--- config.mk ---
export PLATFORM = asap7
export DESIGN_NAME = mmio_gpio
export DESIGN_NICKNAME = d
export VERILOG_FILES = /design/src/rtl/gpio_pkg.sv /design/src/rtl/gpio_debounce.sv /design/src/rtl/mmio_gpio.sv
export SDC_FILE = /design/constraint.sdc
export NUM_CORES = 1
export LEC_CHECK = 0
export BUFFER_PORTS_ARGS = -buffer_cell BUFx2_ASAP7_75t_R
export CORE_MARGIN = 1.5
export CORE_UTILIZATION = 55
export CORNER = BC
export DETAILED_ROUTE_END_ITERATION = 12
export PLACE_DENSITY = 0.8
export RECOVER_POWER = 100
export SLEW_MARGIN = 20
export SYNTH_ARGS = -nofsm -noshare
export SYNTH_HDL_FRONTEND = slang
export SYNTH_HIERARCHICAL = 1
export SYNTH_MINIMUM_KEEP_SIZE = 0
export SYNTH_SLANG_ARGS = --single-unit
export TNS_END_PERCENT = 50
--- constraint.sdc ---
# times in ps, capacitances in fF
create_clock -name clk -period 200 [get_ports clk]
set_input_delay 10 -clock clk [delete_from_list [all_inputs] [get_ports clk]]
set_output_delay 10 -clock clk [all_outputs]
set_load 2 [all_outputs]
--- src/rtl/gpio_pkg.sv ---
// Shared GPIO definitions: register offsets, base address and the address decoder.
package gpio_pkg;

  // Base of the GPIO window, as seen by the CPU's address decoder.
  localparam logic [31:0] GPIO_BASE = 32'h8000_0000;

  // Register offsets inside the window (byte addresses).
  localparam logic [7:0] GPIO_LED      = 8'h00;
  localparam logic [7:0] GPIO_SW       = 8'h04;
  localparam logic [7:0] GPIO_CHANGED  = 8'h08;
  localparam logic [7:0] GPIO_IRQ_MASK = 8'h0C;

  typedef enum logic [2:0] {
    SEL_LED,
    SEL_SW,
    SEL_CHANGED,
    SEL_IRQ_MASK,
    SEL_NONE
  } gpio_sel_e;

  // Word-aligned offset (low two bits already zeroed) to register select.
  function automatic gpio_sel_e gpio_decode(input logic [31:0] offset);
    gpio_sel_e sel;
    sel = SEL_NONE;
    if (offset == 32'(GPIO_LED))      sel = SEL_LED;
    if (offset == 32'(GPIO_SW))       sel = SEL_SW;
    if (offset == 32'(GPIO_CHANGED))  sel = SEL_CHANGED;
    if (offset == 32'(GPIO_IRQ_MASK)) sel = SEL_IRQ_MASK;
    return sel;
  endfunction

endpackage

--- src/rtl/gpio_debounce.sv ---
// Two-flop synchroniser plus whole-vector debouncer for the switch pins.
// update is non-zero only in the cycle whose closing edge changes sw_stable,
// and then carries old ^ new so the caller can set its sticky bits on that edge.
module gpio_debounce #(
  parameter int SW_WIDTH        = 8,
  parameter int DEBOUNCE_CYCLES = 4
) (
  input  logic                clk,
  input  logic                reset,
  input  logic [SW_WIDTH-1:0] switches,
  output logic [SW_WIDTH-1:0] sw_stable,
  output logic [SW_WIDTH-1:0] update
);

  localparam int                CNT_W    = $clog2(DEBOUNCE_CYCLES) + 1;
  localparam logic [CNT_W-1:0] CNT_LAST = CNT_W'(DEBOUNCE_CYCLES - 1);

  logic [SW_WIDTH-1:0] sync1_q, sync1_d;
  logic [SW_WIDTH-1:0] sync2_q, sync2_d;
  logic [SW_WIDTH-1:0] cand_q, cand_d;
  logic [SW_WIDTH-1:0] sw_stable_q, sw_stable_d;
  logic [CNT_W-1:0]    cnt_q, cnt_d;

  // Next-state: restart on any candidate change, accept after a full stable run.
  always_comb begin
    // NOTE: every output of this block gets a default first, so no path leaves
    // a variable unassigned and no latch is inferred.
    sync1_d     = switches;
    sync2_d     = sync1_q;
    cand_d      = cand_q;
    cnt_d       = cnt_q;
    sw_stable_d = sw_stable_q;
    update      = '0;
    if (sync2_q != cand_q) begin
      cand_d = sync2_q;
      cnt_d  = '0;
    end else if (cand_q != sw_stable_q) begin
      if (cnt_q == CNT_LAST) begin
        sw_stable_d = cand_q;
        cnt_d       = '0;
        update      = cand_q ^ sw_stable_q;
      end else begin
        cnt_d = cnt_q + CNT_W'(1);
      end
    end else begin
      cnt_d = '0;
    end
  end

  // State registers; reset discards any pending candidate.
  always_ff @(posedge clk or negedge reset) begin
    // NOTE: sequential state uses non-blocking assignments so every flop
    // samples pre-edge values regardless of statement order.
    if (!reset) begin
      sync1_q     <= '0;
      sync2_q     <= '0;
      cand_q      <= '0;
      cnt_q       <= '0;
      sw_stable_q <= '0;
    end else begin
      sync1_q     <= sync1_d;
      sync2_q     <= sync2_d;
      cand_q      <= cand_d;
      cnt_q       <= cnt_d;
      sw_stable_q <= sw_stable_d;
    end
  end

  assign sw_stable = sw_stable_q;

endmodule

--- src/rtl/mmio_gpio.sv ---
// Memory-mapped GPIO responder: LED register, debounced switches, sticky
// change flags with W1C, interrupt mask and a registered level interrupt.
module mmio_gpio
  import gpio_pkg::*;
#(
  parameter int SW_WIDTH        = 8,
  parameter int LED_WIDTH       = 8,
  parameter int DEBOUNCE_CYCLES = 4,
  parameter int ADDR_W          = 8
) (
  input  logic                 clk,
  input  logic                 reset,
  input  logic                 req_valid,
  input  logic                 req_we,
  input  logic [ADDR_W-1:0]    req_addr,
  input  logic [31:0]          req_wdata,
  output logic [31:0]          rdata,
  output logic                 rvalid,
  input  logic [SW_WIDTH-1:0]  switches,
  output logic [LED_WIDTH-1:0] leds,
  output logic                 irq
);

  logic [SW_WIDTH-1:0]  sw_stable;
  logic [SW_WIDTH-1:0]  sw_update;
  logic [ADDR_W-1:0]    addr_word;
  gpio_sel_e            sel;
  logic                 rd_en, wr_en;

  logic [LED_WIDTH-1:0] leds_q, leds_d;
  logic [SW_WIDTH-1:0]  sw_changed_q, sw_changed_d;
  logic [SW_WIDTH-1:0]  irq_mask_q, irq_mask_d;
  logic [31:0]          rdata_q, rdata_d;
  logic                 rvalid_q, rvalid_d;
  logic                 irq_q, irq_d;

  gpio_debounce #(
    .SW_WIDTH       (SW_WIDTH),
    .DEBOUNCE_CYCLES(DEBOUNCE_CYCLES)
  ) u_debounce (
    .clk      (clk),
    .reset    (reset),
    .switches (switches),
    .sw_stable(sw_stable),
    .update   (sw_update)
  );

  assign addr_word = {req_addr[ADDR_W-1:2], 2'b00};
  assign sel       = gpio_decode(32'(addr_word));
  assign rd_en     = req_valid && !req_we;
  assign wr_en     = req_valid &&  req_we;

  // Register writes, read mux and interrupt level, all from pre-edge state.
  always_comb begin
    leds_d       = leds_q;
    irq_mask_d   = irq_mask_q;
    sw_changed_d = sw_changed_q;
    rdata_d      = rdata_q;
    rvalid_d     = rd_en;
    irq_d        = |(sw_changed_q & irq_mask_q);

    if (wr_en) begin
      case (sel)
        SEL_LED:      leds_d       = req_wdata[LED_WIDTH-1:0];
        SEL_CHANGED:  sw_changed_d = sw_changed_q & ~req_wdata[SW_WIDTH-1:0];
        SEL_IRQ_MASK: irq_mask_d   = req_wdata[SW_WIDTH-1:0];
        default:      ;
      endcase
    end
    // A debounced change sets its bits after any clear, so a set wins.
    sw_changed_d = sw_changed_d | sw_update;

    if (rd_en) begin
      case (sel)
        SEL_LED:      rdata_d = 32'(leds_q);
        SEL_SW:       rdata_d = 32'(sw_stable);
        SEL_CHANGED:  rdata_d = 32'(sw_changed_q);
        SEL_IRQ_MASK: rdata_d = 32'(irq_mask_q);
        default:      rdata_d = '0;
      endcase
    end
  end

  // Register file and response flops.
  always_ff @(posedge clk or negedge reset) begin
    if (!reset) begin
      leds_q       <= '0;
      sw_changed_q <= '0;
      irq_mask_q   <= '0;
      rdata_q      <= '0;
      rvalid_q     <= 1'b0;
      irq_q        <= 1'b0;
    end else begin
      leds_q       <= leds_d;
      sw_changed_q <= sw_changed_d;
      irq_mask_q   <= irq_mask_d;
      rdata_q      <= rdata_d;
      rvalid_q     <= rvalid_d;
      irq_q        <= irq_d;
    end
  end

  assign leds   = leds_q;
  assign rdata  = rdata_q;
  assign rvalid = rvalid_q;
  assign irq    = irq_q;

endmodule

==> impl_metrics.toml, run 1 <==
[synthesis]
ys_warn_count = 33
synth_cells = 341
ys_types = 32
avgSynthCellArea_sq_um = 0.149
ys_seq_area_frac = 0.514
synth_seq_cells = 69
synthesis.area_sq_um = 50.9

[clock_network]
cts_buffer_depth = 2
cts_made_buffers = 9
clkLatencyLatePin_ps = 46
postCtsSetupRepairBufs = 0
clock-sinks = 69
cts_tree = "built"
cts_root_buffer = "BUFx2"
ctsHoldBuffers = 52
cts.htree.levels = 3
cts.clk_slew.worst_paths_ps = 25
cts-resized-gates = 0

[detailed_routing]
drc = 0
vias_per_cell = 5.74
antenna_left = 0
vias = 3389
firstDrtPassIters = 3
dr_wl_m3_um = 492
routed-wl-m4_um = 77
wire_per_inst_um = 1.56
routed_wl_um = 918
wl_m2_um = 315
drt_iter0_markers = 54

[global_routing]
grt_first_pass_wirelength_um = 1520
grt_usage = 0.0725
grt_pass1_vias = 3271
grt_max_degree = 36
overflow = 0

[sta]
clock.fmax_mhz = 5150
rsz0062_at_grt = "no"
timing.hold.ws_ps = 2.70
worst_pin_slew_ps = 109
hold_violations = 0
period_share = 0.970
setup_tns_ps = 0
drv_slew = 0
skew_ps = 4.11
setup_viol = 0
period_minus_slack_ps = 194
slew_headroom = 0.658

[floorplanning]
rows = 35
io_pins = 94
die_area_sq_um = 159
start_util = 0.564
fp.dieW_um = 12.6
core-area_sq_um = 90.3
dieHeight_um = 12.6

[power]
power_switching_share = 0.289
p_int_mw = 0.734
clockPowerShare = 0.384
pwr-share-seq = 0.435
p_comb_frac = 0.182
p_leak_nw = 32.1
power_density_nw_per_um2 = 16200
power.switching_mw = 0.298
ir_drop_uv = 4470
finalPower_mw = 1.03

[worst_setup_path]
cp_data_required_time_ps = 234
critPathKind = "reg2reg"
critPathArrivalTime_ps = 228
reg2reg_setup_slack_ps = 6
crit_start = "u_debounce/cand_q[3]$_DFFE_PN0P_"
endpoint_kind = "flop"
cp-start-kind = "flop"
critPathMaxFanout = 20
rr_startpoint = "u_debounce/cand_q[3]$_DFFE_PN0P_"

[place]
gp_congestion = 0.559
hpwlAfterDp_um = 671
portBuffers = 43
dp.cells = 520

[finish]
fill_cells = 455
finalNetCount = 567
drive_gt1_frac = 0.388
n_antenna_cell = 0
sequential_cell_area_sq_um = 26.2
layout_common_cells = "113 x BUFx2, 69 x DFFASRHQNx1, 69 x TIEHIx1"
final_common_cell = "BUFx2"
stdcell_count = 590
area_growth_pct = 25.0
multi_input_area_sq_um = 18.8

[status]
status = "finished, final reports clean"

[worst_hold_path]
hold_class = "in2reg"
worstHoldStart = "req_wdata[5]"

[flow_run]
maxCapViolCount = 0
==> flip-flops by register name, indices dropped and copies added (netlist names) <==
signal                flops
u_debounce/sync1_q        8
rdata                     8
leds                      8
u_debounce/cnt_q          3
rvalid                    1
irq_mask_q                8
u_debounce/sw_stable      8
u_debounce/sync2_q        8
irq                       1
u_debounce/cand_q         8
sw_changed_q              8
==> cell type report <==
type                            instances  area share
Clock buffer                           15      0.0279
Multi-Input combinational cell        175       0.295
Sequential cell                        69       0.411
Tie cell                               93      0.0639
Tap cell                               70      0.0321
Inverter                               56      0.0385
Timing Repair Buffer                  111       0.130
Clock inverter                          1     0.00137
==> synth_stat cells (all sizes together) <==
master,count,area [sq um]
AND5,1,0.117
BUF,38,3.38
AOI21,7,0.816
TIEHI,2,0.0875
AND2,11,0.962
OR2,6,0.554
DFFASRHQN,69,26.2
OA31,6,1.31
AO21,16,1.40
OA21,29,2.96
OAI22,3,0.437
OA211,1,0.117
OR4,9,0.962
NAND2,31,2.77
OAI21,4,0.467
OR3,3,0.262
AND4,3,0.306
AND3,20,1.76
XOR2,9,1.44
AOI22,2,0.292
XNOR2,8,1.28
INV,56,2.45
NOR2,5,0.437
TIELO,1,0.0437
AO22,1,0.131
==> power by group through the flow <==
stage                     registers (mW)  clock network (mW)  logic, mW
after detailed placement           0.461                   0      0.164
after global placement             0.460                   0      0.163
after CTS                          0.449               0.399      0.186
after floorplan                    0.459                   0      0.124
final                              0.449               0.396      0.187
after global routing               0.451               0.415      0.198
==> metal layers <==
layer,global-route usage,part of all wire,vias to the layer above
M7,0,0,-
M6,0,0,0
M5,0.0268,0.036,0
M4,0.0238,0.084,43
M3,0.157,0.54,198
M2,0.146,0.34,1832
M1,-,-,1316
==> metrics by stage <==
step | cell area [sq um] | setup slack (ps) | util
after floorplan | 54.9 | 14.8 | -
after global placement | 58.0 | 13.5 | 0.642
after detailed placement | 58.0 | 10.8 | 0.642
after CTS | 63.6 | 5.78 | 0.705
after global routing | 63.6 | 1.19 | 0.705
final | 63.6 | 5.93 | 0.705
==> cell families (layout without fill, tap and decap cells) <==
family	count (synthesis)	in the layout	share of synthesized area
flops	69	69	0.514
compound gates	69	69	0.156
simple gates	89	89	0.160
xor+xnor	17	17	0.0536
buf+inv	94	183	0.115
other cells	3	93	0.00258
==> worst paths after layout <==
path | endpoint | cells after the start
worst max-delay path | sw_changed_q[3]$_DFF_PN0_ | 6
worst min-delay path | leds[5]$_DFFE_PN0P_ | 4
worst max register to register | sw_changed_q[3]$_DFF_PN0_ | 6
worst min register to register | u_debounce/sync2_q[6]$_DFF_PN0_ | 1
max in group asynchronous | u_debounce/sync1_q[6]$_DFF_PN0_ | 4
min in group asynchronous | leds[4]$_DFFE_PN0P_ | 4
==> worst max-delay path, stage by stage (launching register included) <==
cell and delay [ps]:
DFFASRHQNx1 53, XNOR2x2 24, AND4x1 24, AND4x1 25
BUFx6f 20, AND3x1 20, AO21x1 12
Note: power is estimated with default switching activity, not from simulation.
==> run 2: changes to the inputs <==
CORE_UTILIZATION = 59   (was 55)
MAX_ROUTING_LAYER = M5   (was unset)
PLACE_DENSITY = 0.86   (was 0.8)
clock period = 245 ps   (was 200 ps; I/O delays follow)
==> impl_metrics.toml, run 2 (synthesis results as in run 1) <==
[clock_network]
cts.htree.levels = 3
postCtsSetupRepairBufs = 0
cts_root_buffer = "BUFx2"
cts_made_buffers = 9
clock-sinks = 69
clkLatencyLatePin_ps = 46
cts_tree = "built"
cts.clk_slew.worst_paths_ps = 26
cts_buffer_depth = 2

[finish]
area_growth_pct = 21.9
layout_common_cells = "110 x BUFx2, 69 x DFFASRHQNx1, 69 x TIEHIx1"
finalNetCount = 556
drive_gt1_frac = 0.373
final_common_cell = "BUFx2"
n_antenna_cell = 0
fill_cells = 420
stdcell_count = 575

[worst_hold_path]
hold_class = "in2reg"

[floorplanning]
core-area_sq_um = 82.3
rows = 33
dieHeight_um = 12.3
die_area_sq_um = 151
io_pins = 94
start_util = 0.619
fp.dieW_um = 12.3

[global_routing]
grt_max_degree = 34
grt_usage = 0.103
grt_pass1_vias = 3333
grt_util_m4 = 0.0259
grt_first_pass_wirelength_um = 1540
gr-usage-m2 = 0.160
use_m3 = 0.170
grt.busiest_layer = "M3"
overflow = 0

[detailed_routing]
routed_wl_um = 942
vias = 3351
drc = 0
wire_per_inst_um = 1.64
antenna_left = 0
drt_iter0_markers = 101
vias_per_cell = 5.83
firstDrtPassIters = 4

[place]
hpwlAfterDp_um = 682
gp_congestion = 0.587
dp.cells = 507
portBuffers = 43

[sta]
period_share = 0.898
period_minus_slack_ps = 220
drv_slew = 0
setup_viol = 0
hold_violations = 0
clock.fmax_mhz = 4550
rsz0062_at_grt = "no"
setup_tns_ps = 0
slew_headroom = 0.610
worst_pin_slew_ps = 125
skew_ps = 3.84

[worst_setup_path]
cp_cell_sequence = "XNOR2x2 > AND4x1 > AND4x1 > BUFx2 > NAND2x1 > AOI21x1"
cp_top_family = "simple AND/OR/NAND/NOR gates"
critPathArrivalTime_ps = 252
cp_data_required_time_ps = 277
endpoint_kind = "flop"
critPathBufInv = 1
critPathKind = "reg2reg"
cp_common_cell = "AND4x1"
cp-start-kind = "flop"
critPathMaxFanout = 20
worst_path_largest_cell_delay_ps = 56
critPathSlowestCell = "DFFASRHQNx1"

[power]
power_density_nw_per_um2 = 12500
ir_drop_uv = 3460
p_leak_nw = 30.6

[status]
status = "finished, final reports clean"

[flow_run]
maxCapViolCount = 0
run 2: per-layer routing:
layer,wire [um],vias up
M7,0,-
M6,0,0
M5,46,0
M4,85,51
M3,497,207
M2,313,1799
M1,-,1294
run 2: worst reg2reg max path, stage delays in order (launching register included):
cell         delay (ps)
DFFASRHQNx1          56
XNOR2x2              25
AND4x1               25
AND4x1               22
BUFx2                34
NAND2x1              30
AOI21x1              14
run 2: path summary, 6_finish.rpt:
| check | from | endpoint | slack [ps] | depth (start not counted) |
|---|---|---|---|---|
| setup / recovery | u_debounce/cand_q[5]$_DFFE_PN0P_ | u_debounce/sw_stable[2]$_DFFE_PN0P_ | 25 | 6 |
| hold / removal | req_wdata[4] | leds[4]$_DFFE_PN0P_ | 5 | 4 |
| setup reg to reg | u_debounce/cand_q[5]$_DFFE_PN0P_ | u_debounce/sw_stable[2]$_DFFE_PN0P_ | 25 | 6 |
| hold reg to reg | u_debounce/sync1_q[4]$_DFF_PN0_ | u_debounce/sync2_q[4]$_DFF_PN0_ | 30 | 1 |
| max in group asynchronous | reset | irq$_DFF_PN0_ | 192 | 4 |
| min in group asynchronous | reset | u_debounce/sync2_q[1]$_DFF_PN0_ | 9 | 4 |
run 2: layout make-up:
type / instances / area [sq um] / area share
well taps: 66 / 1.92 / 0.0310
clock inverters: 3 / 0.219 / 0.00352
flip-flops and latches: 69 / 26.2 / 0.421
tie cells: 93 / 4.07 / 0.0655
repair buffers: 100 / 7.30 / 0.118
clock buffers: 13 / 1.21 / 0.0195
multi-input cells: 175 / 18.7 / 0.302
inverters: 56 / 2.45 / 0.0395
run 2: power by group:
part | leakage, nW | internal [mW] | switching [mW] | total, mW
clock network | 1.01 | 0.111 | 0.150 | 0.262
registers | 8.05 | 0.347 | 0.0203 | 0.368
logic | 21.6 | 0.0732 | 0.0750 | 0.148
run 2: repair_timing:
action	CTS	global route
hold endpoints to repair	67	0
hold buffers	52	0
resized for setup	0	0
run 2: through the flow:
stage,worst slack (ps),hold slack [ps],cell area [sq um],util,power [mW]
after floorplan,59.8,-4.65,54.9,-,0.476
after global placement,44.9,13.4,57.0,0.692,0.505
after detailed placement,42.6,13.4,57.0,0.692,0.507
after CTS,38.8,4.20,62.2,0.756,0.776
after global routing,17.9,1.90,62.1,0.754,0.802
final,25.0,4.80,62.1,0.754,0.778
==> run 3: changes to the inputs <==
CORE_UTILIZATION = 58   (was 59)
SYNTH_HIERARCHICAL = unset   (was 1)
SYNTH_MINIMUM_KEEP_SIZE = unset   (was 0)
==> impl_metrics.toml, run 3 <==
[synthesis]
synth.most_common_cell = "DFFASRHQNx1"
synth_seq_cells = 69
ys.flop_type = "DFFASRHQNx1"
avgSynthCellArea_sq_um = 0.164
synth_area_leaders = "DFFASRHQNx1 56%, OAI22x1 6.3%, OA21x2 5.3%, BUFx2 4.5%, AOI21x1 4.0%"
ys_seq_area_frac = 0.563
synth_common_cells = "69 x DFFASRHQNx1, 39 x INVx1, 29 x BUFx2"
synthesis.area_sq_um = 46.5
synth_cells = 284
synth_largest_area_cell = "DFFASRHQNx1"
ys_warn_count = 1
ys_types = 26
synthArstFlopShare = 1.00
synth_top_area_frac = 0.563

[detailed_routing]
drc = 0
routed_wl_um = 811
wire_per_inst_um = 1.56
vias = 3049
firstDrtPassIters = 4
vias_per_cell = 5.85
antenna_left = 0
drt_iter0_markers = 61

[place]
dp.cells = 455
gp_congestion = 0.580
portBuffers = 43
hpwlAfterDp_um = 598

[clock_network]
cts_made_buffers = 9
clock-sinks = 69
cts_root_buffer = "BUFx2"
cts_tree = "built"
clkLatencyLatePin_ps = 45
cts.htree.levels = 3
cts-resized-gates = 0
cts_buffer_depth = 2
cts.clk_slew.worst_paths_ps = 24

[finish]
stdcell_count = 521
fin_util = 0.759
n_antenna_cell = 0
final_common_cell = "BUFx2"
finalNetCount = 505
area_growth_pct = 25.8
drive_gt1_frac = 0.361
layout_common_cells = "110 x BUFx2, 69 x DFFASRHQNx1, 69 x TIEHIx1"

[global_routing]
overflow = 0
grt_first_pass_wirelength_um = 1320
grt_pass1_vias = 2933
grt_usage = 0.0951
grt_max_degree = 37

[worst_setup_path]
critPathMaxFanout = 17
endpoint_kind = "flop"
cp-start-kind = "flop"
crit_start = "u_debounce.cand_q[0]$_DFFE_PN0P_"
rr_startpoint = "u_debounce.cand_q[0]$_DFFE_PN0P_"
critPathArrivalTime_ps = 249
critPathKind = "reg2reg"
cp_data_required_time_ps = 275

[status]
status = "finished, final reports clean"

[sta]
timing.hold.ws_ps = 6.40
setup_viol = 0
setup_tns_ps = 0
hold_violations = 0
slew_headroom = 0.634
period_share = 0.893
skew_ps = 3.73
worst_pin_slew_ps = 117
rsz0062_at_grt = "no"
clock.fmax_mhz = 4570
drv_slew = 0
period_minus_slack_ps = 219

[floorplanning]
core-area_sq_um = 77.0
fp.dieW_um = 12.0
start_util = 0.604
io_pins = 94
die_area_sq_um = 143
dieHeight_um = 12.0
rows = 32

[worst_hold_path]
worstHoldStart = "req_wdata[7]"
hold_class = "in2reg"

[power]
finalPower_mw = 0.805
ir_drop_uv = 3470
power_density_nw_per_um2 = 13800
p_leak_nw = 27.9

[flow_run]
maxCapViolCount = 0
[run 3: cell count changes after synthesis, moves of 5 or more]
cell     before  now
AND2x2       11    2
AND3x1       19    8
AO21x1       16    8
AOI21x1       7   16
INVx1        56   39
NAND2x1      30   18
OA21x2       29   24
OA31x2        6    0
OAI22x1       3   20
OR3x1         3   11
[run 3: worst paths after layout]
kind	cells past startpoint	to	slack, ps
setup / recovery	5	u_debounce.sw_stable[6]$_DFFE_PN0P_	26
hold / removal	4	leds[7]$_DFFE_PN0P_	6
setup reg to reg	5	u_debounce.sw_stable[6]$_DFFE_PN0P_	26
hold reg to reg	1	u_debounce.sync2_q[4]$_DFF_PN0_	30
max in group asynchronous	4	u_debounce.sync1_q[7]$_DFF_PN0_	143
min in group asynchronous	3	leds[2]$_DFFE_PN0P_	10
[run 3: where the power goes]
group,leakage (nW),switching (mW),total [mW],internal (mW)
registers,8.23,0.0253,0.390,0.365
logic,18.5,0.0673,0.136,0.0688
clock network,1.16,0.138,0.279,0.141
[run 3: logic make-up (layout without fill, tap and decap cells)]
family          Yosys count  after routing  synth area share
compound gates           69             69             0.173
xor+xnor                 17             17            0.0587
buf+inv                  73            155            0.0966
flops                    69             69             0.563
other cells               2             93           0.00188
simple gates             54             54             0.107
[run 3: critical path, cell delays in order (launching register included)]
cell	delay (ps)
DFFASRHQNx1	53
XNOR2x2	24
AND4x1	25
AND4x1	62
NAND2x2	25
AOI21x1	13
[run 3: layout make-up]
type	instances	area [sq um]
Sequential cell	69	26.2
Inverter	39	1.71
Fill cell	397	18.5
Clock buffer	15	1.56
Tie cell	93	4.07
Multi-Input combinational cell	140	15.7
Timing Repair Buffer	101	7.39
Tap cell	64	1.87
[run 3: routing by layer]
layer | vias to the layer above | wire [um] | track usage
M1 | 1152 | - | -
M2 | 1657 | 264 | 0.145
M3 | 189 | 423 | 0.155
M4 | 51 | 71 | 0.0238
M5 | 0 | 52 | 0.0327
M6 | 0 | 0 | -
M7 | - | 0 | -
[run 3: metrics by stage]
step / worst slack (ps) / instance area (sq um)
detailed placement: 32.1 / 53.3
floorplan: 47.8 / 50.4
finish: 26.2 / 58.5
global placement: 34.7 / 53.3
global route: 17.7 / 58.5
CTS: 28.2 / 58.6
[run 3: repair_timing]
item,CTS,global route
setup buffers,0,0
endpoints found under the setup margin,0,0
hold buffers,51,0
endpoints found under the hold margin,68,0
